<file path="src/rtl/count_sequencer.sv">
// rtl/count_sequencer.sv - FSM-controlled tick divider and up/down run counter
module count_sequencer #(
  parameter int FREQ    = 50000000,
  parameter int TICK_HZ = 1,
  parameter int WIDTH   = 8
) (
  input  logic             clk,
  input  logic             rst,
  input  logic             start,
  input  logic             pause,
  input  logic             clear,
  input  logic             up,
  input  logic [WIDTH-1:0] limit,
  output logic [WIDTH-1:0] count,
  output logic             tick,
  output logic             running,
  output logic             done
);

  localparam int DIV = FREQ / TICK_HZ;
  localparam int DW  = $clog2(DIV);
  localparam logic [DW-1:0] DIV_LAST = DW'(DIV - 1);

  typedef enum logic [1:0] {IDLE, RUN, PAUSE, DONE} state_t;

  state_t           state, state_n;
  logic [DW-1:0]    div_cnt, div_cnt_n;
  logic [WIDTH-1:0] count_n;
  logic [WIDTH-1:0] limit_q, limit_n;
  logic [WIDTH-1:0] step_val, terminal;
  logic             up_q, up_n;
  logic             tick_n;

  assign terminal = up_q ? limit_q : '0;
  assign step_val = up_q ? count + WIDTH'(1) : count - WIDTH'(1);

  assign running = (state == RUN);
  assign done    = (state == DONE);

  always_ff @(posedge clk) begin
    if (rst) begin
      state   <= IDLE;
      count   <= '0;
      div_cnt <= '0;
      tick    <= 1'b0;
      up_q    <= 1'b0;
      limit_q <= '0;
    end else begin
      state   <= state_n;
      count   <= count_n;
      div_cnt <= div_cnt_n;
      tick    <= tick_n;
      up_q    <= up_n;
      limit_q <= limit_n;
    end
  end

  always_comb begin
    state_n   = state;
    count_n   = count;
    div_cnt_n = div_cnt;
    tick_n    = 1'b0;
    up_n      = up_q;
    limit_n   = limit_q;

    if (clear) begin
      state_n   = IDLE;
      count_n   = '0;
      div_cnt_n = '0;
    end else if (pause) begin
      // pause outranks start everywhere; it only changes state when running
      if (state == RUN) begin
        state_n = PAUSE;
      end
    end else begin
      unique case (state)
        IDLE, DONE: begin
          if (start) begin
            up_n      = up;
            limit_n   = limit;
            count_n   = up ? '0 : limit;
            div_cnt_n = '0;
            // both directions load a terminal value when limit is zero
            state_n   = (limit == '0) ? DONE : RUN;
          end
        end
        RUN: begin
          if (div_cnt == DIV_LAST) begin
            div_cnt_n = '0;
            count_n   = step_val;
            tick_n    = 1'b1;
            if (step_val == terminal) begin
              state_n = DONE;
            end
          end else begin
            div_cnt_n = div_cnt + DW'(1);
          end
        end
        PAUSE: begin
          // resume keeps the held divider phase
          if (start) begin
            state_n = RUN;
          end
        end
        default: state_n = IDLE;
      endcase
    end
  end

endmodule

</file>
<file path="config.mk">
export PLATFORM = ihp-sg13g2
export DESIGN_NAME = count_sequencer
export DESIGN_NICKNAME = d
export VERILOG_FILES = /design/src/rtl/count_sequencer.sv
export SDC_FILE = /design/constraint.sdc
export NUM_CORES = 1
export LEC_CHECK = 0
export BUFFER_PORTS_ARGS = -buffer_cell sg13g2_buf_2
export CORE_AREA = 35 35 155 158
export CTS_CLUSTER_SIZE = 6
export DETAILED_ROUTE_END_ITERATION = 8
export DIE_AREA = 0 0 190 193
export PLACE_DENSITY = 0.6
export SYNTH_ARGS = -nofsm -noshare
export SYNTH_HDL_FRONTEND = slang
export SYNTH_SLANG_ARGS = --single-unit
</file>
<file path="constraint.sdc">
create_clock -name clk -period 1.6 [get_ports clk]
set_input_delay 0.16 -clock clk [delete_from_list [all_inputs] [get_ports clk]]
set_output_delay 0.16 -clock clk [all_outputs]
set_load 0.05 [all_outputs]
</file>
==> metrics.csv, run 1 <==
stage,metric,value,unit
floorplanning,die height,193,µm
layout,most frequent cells in the layout,"dfrbpq_1, tiehi, nor2_1",
global_routing,vias in the first global route,2915,
sta,number of max-slew violations in the final report,0,
power,Max rail drop VDD,0.00454,V
yosys,largest cells by area after synthesis,"dfrbpq_1, a21oi_1, nor2_1, o21ai_1, xnor2_1",
drt,Metal3 routed WL,5.14,mm
yosys,Yosys warning count,1,
sta,worst slew pin tran,369,ps
layout,Finished Cell Area,0.00645,mm²
sta,# setup viols final,0,
floorplanning,I/O pins,25,
global_routing,initial antenna violation count,0,
floorplanning,row count,31,
drt,Routed Antenna Nets,0,
setup_path,Critical Path Sink,count[5],
layout,post-layout util,0.461,
yosys,Mapped Area,0.00565,mm²
yosys,post-synthesis cell type count,33,
layout,fraction of layout cells with a size suffix above 1,0.0863,
setup_path,CP Class,reg2reg,
layout,number of diodes,0,
setup_path,worst r2r src,div_cnt[3],
yosys,cell count after synthesis,401,
yosys,Avg Inst Size Synth,14.1,µm²
setup_path,CP Data Required Time,1700,ps
floorplanning,Die Span X,190,µm
hold_path,min-delay worst type,in2reg,
setup_path,length in cells of the worst reg-to-reg path,8,
sta,fmax,674,MHz
power,switch share,0.170,
sta,Final Hold Vio Count,0,
layout,P&R area growth vs syn,14.3,%
drt,mean number of vias per cell,5.97,
power,Leak,489,nW
clocking,H-tree Lvls,3,
drt,WL Metal4,225,µm
place,Placed Area,0.00626,mm²
floorplanning,# Taps,0,
power,Comb power frac,0.084,
yosys,share of the synthesized area in the top cell type,0.399,
clocking,TritonCTS clock tree,built,
clocking,Clock Sinks,46,
floorplanning,Core Region,0.0140,mm²
clocking,clock latency at the later pin of the worst-skew pair,230,ps
power,clock network power share,0.207,
yosys,ys flop type,dfrbpq_1,
setup_path,RR Endpoint,count[5],
floorplanning,Initial Util,0.403,
global_routing,maximum number of pins on one net before global-route repair,9,
power,Switch Pwr,377,µW
global_routing,global-route wire length before repair,18.0,mm
yosys,Synth Register Bits,46,
setup_path,Crit. End Element,register,
place,Post-DP HPWL,8.99,mm
global_routing,gr usage total,0.0420,
sta,final setup TNS,0,ps
place,GP Congestion,0.476,
sta,Hold WS,80.6,ps
drt,via count,2972,
flow_run,max_cap viols,0,
power,Int Power,1.84,mW
drt,Residual DRC,0,
sta,Rel. slew slack,0.853,
drt,wl on Metal2,5.91,mm
clocking,clk buf depth,2,
setup_path,"reg-to-reg slack, setup",120,ps
global_routing,GRT Residual Overflow,0,
setup_path,Setup crit start,div_cnt[3],
drt,Initial DRT Pass Iterations,4,
layout,# nets final,512,
sta,final worst-path cycle share,0.927,
setup_path,crit path max fanout,7,
setup_path,startpoint types,register,
drt,total wire length,11.3,mm
floorplanning,total die area,0.0367,mm²
drt,DRT iter0 DRCs,178,
sta,clk_skew,3.77,ps
power,Flop pwr share,0.710,
clocking,Worst-path clk slew,40,ps
clocking,root buf cell,buf_4,
place,Port Buffer Count,24,
drt,DR WL/cell,22.6,µm
yosys,post-synthesis sequential area ratio,0.399,
power,pwr/cell area,344,mW/mm²
sta,Final min period,1480,ps
clocking,total CTS buffers,9,
setup_path,Worst Path Arrival,1580,ps
sta,max-fanout violation count,0,
yosys,Yosys top cell by area,dfrbpq_1,
run_status,status,completed,
## critical path: stages (launching register included)
cell and delay, ps:
dfrbpq_1 230, nand4_1 140, buf_4 120, nor3_2 120
and4_1 270, o21ai_1 100, buf_1 170, or2_1 140
a21oi_1 70
## synthesized netlist by cell type (all sizes together) (11+ instances only)
cell and number:
and2 15, nor4 12, nor2 46, buf 26, xnor2 13, a21oi 36
nand4 12, o21ai 35, dfrbpq 46, nor3 20, nand3 12, inv 14
a22oi 11, or2 11, nand2 26
## worst min-delay path by stage
| stage | slack (ps) | startpoint | cells after the start | to |
|---|---|---|---|---|
| after floorplan | 260 | div_cnt[6] | 2 | div_cnt[6] |
| after global placement | 280 | div_cnt[6] | 2 | div_cnt[6] |
| after detailed placement | 280 | div_cnt[6] | 2 | div_cnt[6] |
| after CTS | 60 | rst | 2 | limit_q[7] |
| after global routing | 50 | rst | 2 | limit_q[7] |
| final | 80 | rst | 2 | limit_q[6] |
## state kept, by name, indices dropped and copies added (netlist names)
signal / flops
div_cnt: 26
count: 8
limit_q: 8
state: 2
tick: 1
up_q: 1
## layout make-up
cell class | instances | area (µm²)
Multi-Input combinational cell | 314 | 3100
Clock buffer | 9 | 131
Clock inverter | 2 | 10.9
Sequential cell | 46 | 2250
Fill cell | 867 | 7550
Inverter | 14 | 76.2
Tie cell | 46 | 334
Timing Repair Buffer | 67 | 552
## per-layer routing
layer,share of wire,up-vias,GRT usage
Metal1,-,1593,-
Metal2,0.52,1321,0.105
Metal3,0.46,56,0.0673
Metal4,0.020,2,0
Metal5,0.00018,-,0
## power groups by stage
stage          combinational [mW]  clock, mW  sequential, mW
3_5_place_dp                0.182          0            1.60
5_1_grt                     0.206      0.523            1.57
2_1_floorplan               0.121          0            1.60
6_report                    0.185      0.459            1.57
3_3_place_gp                0.181          0            1.60
4_1_cts                     0.183      0.486            1.57
## what timing repair did
action | in CTS | in global routing
hold buffers | 0 | 0
endpoints found under the hold margin | 0 | 0
setup buffers | 0 | 5
gates resized for setup | 0 | 0
endpoints found under the setup margin | 0 | 16
## cells by family after synthesis
kind of cell / after synthesis / share of synthesized area
mux: 2 / 0.00643
buf+inv: 40 / 0.0514
simple gates: 199 / 0.328
other cells: 1 / 0.00129
xor+xnor: 23 / 0.0591
flops: 46 / 0.399
compound gates: 90 / 0.154
## per-stage QoR
step                total power, mW  std cells  worst slack [ps]
floorplan                      1.72        446               183
global placement               1.78        482               112
detailed placement             1.78        482              88.4
CTS                            2.24        493              73.2
global route                   2.30        498             -27.5
finish                         2.22        498               117
Note: power is estimated with default switching activity, not from simulation.
==> run 2, diff against run 1 <==
Settings changed: PLACE_DENSITY 0.6 to unset.
==> metrics.csv, run 2 (same netlist as run 1, synthesis figures left out) <==
stage,metric,value,unit,change
run_status,status,completed,,unchanged
power,Flop pwr share,0.707,,was 0.710
setup_path,Worst Path Arrival,1580,ps,about the same
floorplanning,row count,31,,unchanged
setup_path,Levels on crit path,6,,was 8
setup_path,crit-path leading delay family,simple AND/OR/NAND/NOR gates,,unchanged
drt,DRT iter0 DRCs,151,,was 178
setup_path,startpoint types,register,,unchanged
power,switch share,0.173,,was 0.170
clocking,root buf cell,buf_4,,unchanged
floorplanning,I/O pins,25,,unchanged
clocking,H-tree Lvls,3,,unchanged
clocking,TritonCTS clock tree,built,,unchanged
drt,DR WL/cell,22.3,µm,was 22.6 µm
power,Switch Pwr,386,µW,was 377 µW
floorplanning,die height,193,µm,unchanged
setup_path,"reg-to-reg slack, setup",130,ps,was 120 ps
global_routing,vias in the first global route,2940,,was 2915
sta,final worst-path cycle share,0.922,,was 0.927
sta,worst slew pin tran,378,ps,was 369 ps
hold_path,min-delay worst type,in2reg,,unchanged
setup_path,Crit. End Element,register,,unchanged
setup_path,critical-path cell list,nand4_1 > nor4_1 > nand4_1 > nor4_1 > a21oi_1 > a21oi_1,,was nand4_1 > buf_4 > nor3_2 > and4_1 > o21ai_1 > buf_1 > or2_1 > a21oi_1
global_routing,initial antenna violation count,0,,unchanged
sta,fmax,678,MHz,was 674 MHz
drt,Residual DRC,0,,unchanged
power,Pwr Total,2.23,mW,was 2.22 mW
sta,RSZ-0062 raised after global routing,no,,
power,Int Power,1.84,mW,about the same
clocking,clk buf depth,2,,unchanged
layout,largest registers,"div_cnt: 26 flops, count: 8 flops, limit_q: 8 flops",,unchanged
drt,Routed Antenna Nets,0,,unchanged
clocking,Worst-path clk slew,50,ps,was 40 ps
sta,Rel. slew slack,0.849,,was 0.853
place,GP Congestion,0.475,,was 0.476
layout,Largest register FFs,26,,unchanged
layout,most frequent cells in the layout,"dfrbpq_1, tiehi, nor2_1",,unchanged
setup_path,Setup crit start,div_cnt[9],,was div_cnt[3]
power,Leak,489,nW,about the same
power,Max rail drop VDD,0.00630,V,was 0.00454 V
place,Port Buffer Count,24,,unchanged
sta,Final min period,1470,ps,was 1480 ps
floorplanning,total die area,0.0367,mm²,unchanged
drt,mean number of vias per cell,5.99,,was 5.97
setup_path,CP Class,reg2reg,,unchanged
global_routing,maximum number of pins on one net before global-route repair,9,,unchanged
clocking,clock latency at the later pin of the worst-skew pair,230,ps,about the same
flow_run,max_cap viols,0,,unchanged
drt,WL Metal4,211,µm,was 225 µm
clocking,Clock Sinks,46,,unchanged
drt,via count,2979,,was 2972
power,pwr/cell area,347,mW/mm²,was 344 mW/mm²
layout,number of diodes,0,,unchanged
clocking,CTS resizes,0,,unchanged
floorplanning,Initial Util,0.403,,unchanged
layout,P&R area growth vs syn,13.8,%,was 14.3%
sta,final setup TNS,0,ps,unchanged
layout,most flop-heavy register,div_cnt,,unchanged
global_routing,GRT Residual Overflow,0,,unchanged
setup_path,slowest CP cell,nor4_1,,was and4_1
clocking,cts hold-fix bufs,0,,unchanged
floorplanning,Core Region,0.0140,mm²,unchanged
layout,fraction of layout cells with a size suffix above 1,0.0785,,was 0.0863
power,clock network power share,0.210,,was 0.207
drt,wl on Metal2,5.81,mm,was 5.91 mm
drt,top sig layer,Metal4,,was Metal5
sta,# setup viols final,0,,unchanged
power,Comb power frac,0.083,,was 0.084
place,Post-DP HPWL,8.81,mm,was 8.99 mm
drt,Initial DRT Pass Iterations,4,,unchanged
floorplanning,Die Span X,190,µm,unchanged
setup_path,Critical Path Sink,div_cnt[25],,was count[5]
setup_path,CP peak stage delay,380,ps,was 270 ps
sta,clk_skew,6.41,ps,was 3.77 ps
clocking,total CTS buffers,9,,unchanged
setup_path,CP Data Required Time,1710,ps,was 1700 ps
drt,Metal3 routed WL,5.08,mm,was 5.14 mm
sta,Final Hold Vio Count,0,,unchanged
sta,number of max-slew violations in the final report,0,,unchanged
global_routing,global-route wire length before repair,17.9,mm,was 18.0 mm
floorplanning,# Taps,0,,unchanged
setup_path,length in cells of the worst reg-to-reg path,6,,was 8
setup_path,worst r2r src,div_cnt[9],,was div_cnt[3]
setup_path,"Buf+Inv Stages, Crit Path",0,,was 2
drt,total wire length,11.1,mm,was 11.3 mm
setup_path,RR Endpoint,div_cnt[25],,was count[5]
layout,# nets final,511,,was 512
setup_path,crit path max fanout,5,,was 7
sta,max-fanout violation count,0,,unchanged
global_routing,gr usage total,0.0412,,was 0.0420
-- run 2: cell types whose count changed in the layout (fill, tap and decap cells not counted), sizes merged --
cell | previous run | this run
buf | 76 | 75
-- run 2: power by group through the flow --
stage / sequential (mW) / combinational (mW) / clock, mW
global route: 1.57 / 0.208 / 0.532
detailed placement: 1.60 / 0.183 / 0
global placement: 1.60 / 0.182 / 0
floorplan: 1.60 / 0.121 / 0
CTS: 1.57 / 0.185 / 0.485
finish: 1.57 / 0.185 / 0.468
-- run 2: cell type report --
cell class	count	area [µm²]
multi-input combinational	314	3100
inverter	14	76.2
clock inverter	2	10.9
sequential	46	2250
fill	872	7580
timing repair buffer	66	526
clock buffer	9	131
tie	46	334
-- run 2: worst min-delay path by stage --
stage	cells past startpoint	slack [ps]	to	from
finish	2	70	limit_q[4]	rst
floorplan	2	260	div_cnt[6]	div_cnt[6]
CTS	2	60	limit_q[4]	rst
global placement	2	280	div_cnt[6]	div_cnt[6]
detailed placement	2	300	div_cnt[6]	div_cnt[6]
global route	2	60	limit_q[4]	rst
-- run 2: what timing repair did --
| item | 4_1_cts | 5_1_grt |
|---|---|---|
| setup buffers | 0 | 2 |
| hold endpoints to repair | 0 | 0 |
| endpoints found under the setup margin | 0 | 2 |
-- run 2: per-layer routing --
layer,global-route usage,up-vias
Metal3,0.0655,42
Metal4,0,0
Metal1,-,1583
Metal5,0,-
Metal2,0.104,1354
-- run 2: metrics by stage --
| stage | utilization | hold slack [ps] | area (µm²) | worst slack (ps) | instances |
|---|---|---|---|---|---|
| after floorplan | - | 265 | 5970 | 183 | 446 |
| after global placement | 0.448 | 284 | 6270 | 183 | 484 |
| after detailed placement | 0.448 | 297 | 6270 | 167 | 484 |
| after CTS | 0.458 | 57.2 | 6410 | 149 | 495 |
| after global routing | 0.459 | 59.7 | 6430 | 8.56 | 497 |
| final | 0.459 | 70.1 | 6430 | 125 | 497 |
==> run 3, diff against run 2 <==
Settings changed: ABC_CLOCK_PERIOD_IN_PS set to 1600, GPL_TIMING_DRIVEN set to 0.
==> metrics.csv, run 3 (same netlist as run 1, synthesis figures left out) <==
stage,metric,value,unit,change
place,pre-CTS WS,-156,ps,was 167 ps
layout,P&R area growth vs syn,18.2,%,was 13.8%
setup_path,startpoint types,register,,unchanged
hold_path,hold path start,limit[1],,was rst
sta,final worst-path cycle share,0.958,,was 0.922
layout,"commonest non-fill, non-tap cell in the layout",tiehi,,
drt,DRT iter0 DRCs,129,,was 151
sta,setup ws final,66.4,ps,was 125 ps
drt,total wire length,12.4,mm,was 11.1 mm
global_routing,global-route wire length before repair,19.9,mm,was 17.9 mm
clocking,clock latency at the later pin of the worst-skew pair,230,ps,about the same
place,Port Buffer Count,24,,unchanged
clocking,Clock Sinks,46,,unchanged
hold_path,hold path depth,3,,was 2
clocking,root buf cell,buf_4,,unchanged
power,Max rail drop VDD,0.00597,V,was 0.00630 V
layout,post-layout util,0.477,,was 0.459
layout,"non-filler cells, final",514,,was 497
setup_path,crit path max fanout,8,,was 5
clocking,clk buf depth,2,,unchanged
setup_path,"Buf+Inv Stages, Crit Path",3,,was 0
setup_path,length in cells of the worst reg-to-reg path,9,,was 6
clocking,TritonCTS clock tree,built,,unchanged
clocking,Worst-path clk slew,50,ps,about the same
setup_path,CP peak stage delay,230,ps,was 380 ps
setup_path,worst r2r src,div_cnt[20],,was div_cnt[9]
flow_run,max_cap viols,0,,unchanged
sta,number of max-slew violations in the final report,0,,unchanged
sta,max-fanout violation count,0,,unchanged
layout,Largest register FFs,26,,unchanged
drt,Residual DRC,0,,unchanged
drt,Initial DRT Pass Iterations,4,,unchanged
global_routing,maximum number of pins on one net before global-route repair,9,,unchanged
layout,# nets final,528,,was 511
setup_path,CP Data Required Time,1710,ps,about the same
setup_path,crit-path leading delay family,simple AND/OR/NAND/NOR gates,,unchanged
sta,worst slew pin tran,322,ps,was 378 ps
setup_path,Crit. End Element,register,,unchanged
layout,most flop-heavy register,div_cnt,,unchanged
setup_path,CP Class,reg2reg,,unchanged
sta,Rel. slew slack,0.871,,was 0.849
setup_path,Worst Path Arrival,1650,ps,was 1580 ps
drt,via count,3114,,was 2979
sta,fmax,652,MHz,was 678 MHz
floorplanning,I/O pins,25,,unchanged
setup_path,RR Endpoint,count[5],,was div_cnt[25]
setup_path,slowest CP cell,and4_1,,was nor4_1
sta,clk_skew,4.41,ps,was 6.41 ps
place,Post-DP HPWL,9.70,mm,was 8.81 mm
global_routing,GRT Residual Overflow,0,,unchanged
run_status,status,completed,,unchanged
layout,largest registers,"div_cnt: 26 flops, count: 8 flops, limit_q: 8 flops",,unchanged
sta,# setup viols final,0,,unchanged
floorplanning,total die area,0.0367,mm²,unchanged
place,GP Congestion,0.468,,was 0.475
clocking,H-tree Lvls,3,,unchanged
place,Placed Instances,492,,was 484
sta,Final min period,1530,ps,was 1470 ps
power,pwr/cell area,337,mW/mm²,was 347 mW/mm²
setup_path,CP dominant cell by count,o21ai_1,,
global_routing,vias in the first global route,3181,,was 2940
power,Leak,474,nW,was 489 nW
floorplanning,Core Region,0.0140,mm²,unchanged
layout,fraction of layout cells with a size suffix above 1,0.128,,was 0.0785
drt,mean number of vias per cell,6.06,,was 5.99
clocking,total CTS buffers,9,,unchanged
floorplanning,die height,193,µm,unchanged
floorplanning,row count,31,,unchanged
layout,most frequent cells in the layout,"tiehi, nor2_1, dfrbpq_1",,"was dfrbpq_1, tiehi, nor2_1"
global_routing,gr usage total,0.0458,,was 0.0412
hold_path,min-delay worst type,in2reg,,unchanged
sta,Final Hold Vio Count,0,,unchanged
global_routing,initial antenna violation count,0,,unchanged
drt,Routed Antenna Nets,0,,unchanged
layout,number of diodes,0,,unchanged
floorplanning,Die Span X,190,µm,unchanged
floorplanning,# Taps,0,,unchanged
setup_path,critical-path cell list,nand4_1 > nor3_2 > and4_1 > buf_8 > o21ai_1 > buf_4 > buf_2 > o21ai_1 > a21oi_1,,was nand4_1 > nor4_1 > nand4_1 > nor4_1 > a21oi_1 > a21oi_1
hold_path,Hold Path Sink,limit_q[1],,was limit_q[4]
clocking,cts hold-fix bufs,0,,unchanged
floorplanning,Initial Util,0.403,,unchanged
drt,DR WL/cell,24.2,µm,was 22.3 µm
setup_path,"reg-to-reg slack, setup",70,ps,was 130 ps
run 3: cell types whose count changed in the layout (fill, tap and decap cells not counted), sizes merged:
cell  delta
buf     +17
run 3: area by class of cell:
type / count / area [µm²]
inverters: 14 / 76.2
multi-input cells: 314 / 3140
clock inverters: 2 / 10.9
plain buffers: 24 / 214
fillers: 880 / 7330
flip-flops and latches: 46 / 2260
tie cells: 46 / 334
repair buffers: 59 / 508
clock buffers: 9 / 131
run 3: what timing repair did:
item                                    CTS  global route
gates cloned                              0             0
endpoints found under the setup margin   15            31
setup buffers                             3            10
resized for setup                         6            23
hold endpoints to repair                  0             0
pin swaps                                 1            11
run 3: worst reg2reg max path, stage delays in order, from the launching register on:
cell,delay (ps)
dfrbpq_1,220
nand4_1,170
nor3_2,170
and4_1,230
buf_8,100
o21ai_1,90
buf_4,100
buf_2,120
o21ai_1,120
a21oi_1,90
run 3: where the power goes:
| group | switching [mW] | internal, mW |
|---|---|---|
| clock | 0.258 | 0.211 |
| sequential | 0.00792 | 1.57 |
| combinational | 0.131 | 0.0754 |
run 3: layer usage:
layer | share of wire | wire length [µm] | global-route usage | up-vias
Metal5 | 0 | 0 | 0 | -
Metal4 | 0.029 | 357 | 0 | 0
Metal3 | 0.46 | 5760 | 0.0766 | 75
Metal2 | 0.51 | 6300 | 0.110 | 1420
Metal1 | - | - | - | 1619
run 3: how the worst max path moves through the flow:
stage	cells after the start	end	from	slack, ps
2_1_floorplan	7	state[1]	count[2]	180
4_1_cts	11	div_cnt[16]	state[1]	10
6_report	9	count[5]	div_cnt[20]	70
3_5_place_dp	9	count[7]	div_cnt[3]	-160
3_3_place_gp	8	count[5]	div_cnt[5]	10
5_1_grt	7	state[1]	div_cnt[20]	-20
run 3: through the flow:
stage / hold WS, ps / total power, mW / TNS (ps) / cell area (µm²)
global route: 89.0 / 2.32 / -57.9 / 6680
CTS: 94.7 / 2.26 / 0 / 6550
finish: 113 / 2.25 / 0 / 6680
global placement: 285 / 1.77 / 0 / 6190
detailed placement: 284 / 1.79 / -1940 / 6350
floorplan: 265 / 1.72 / 0 / 5970
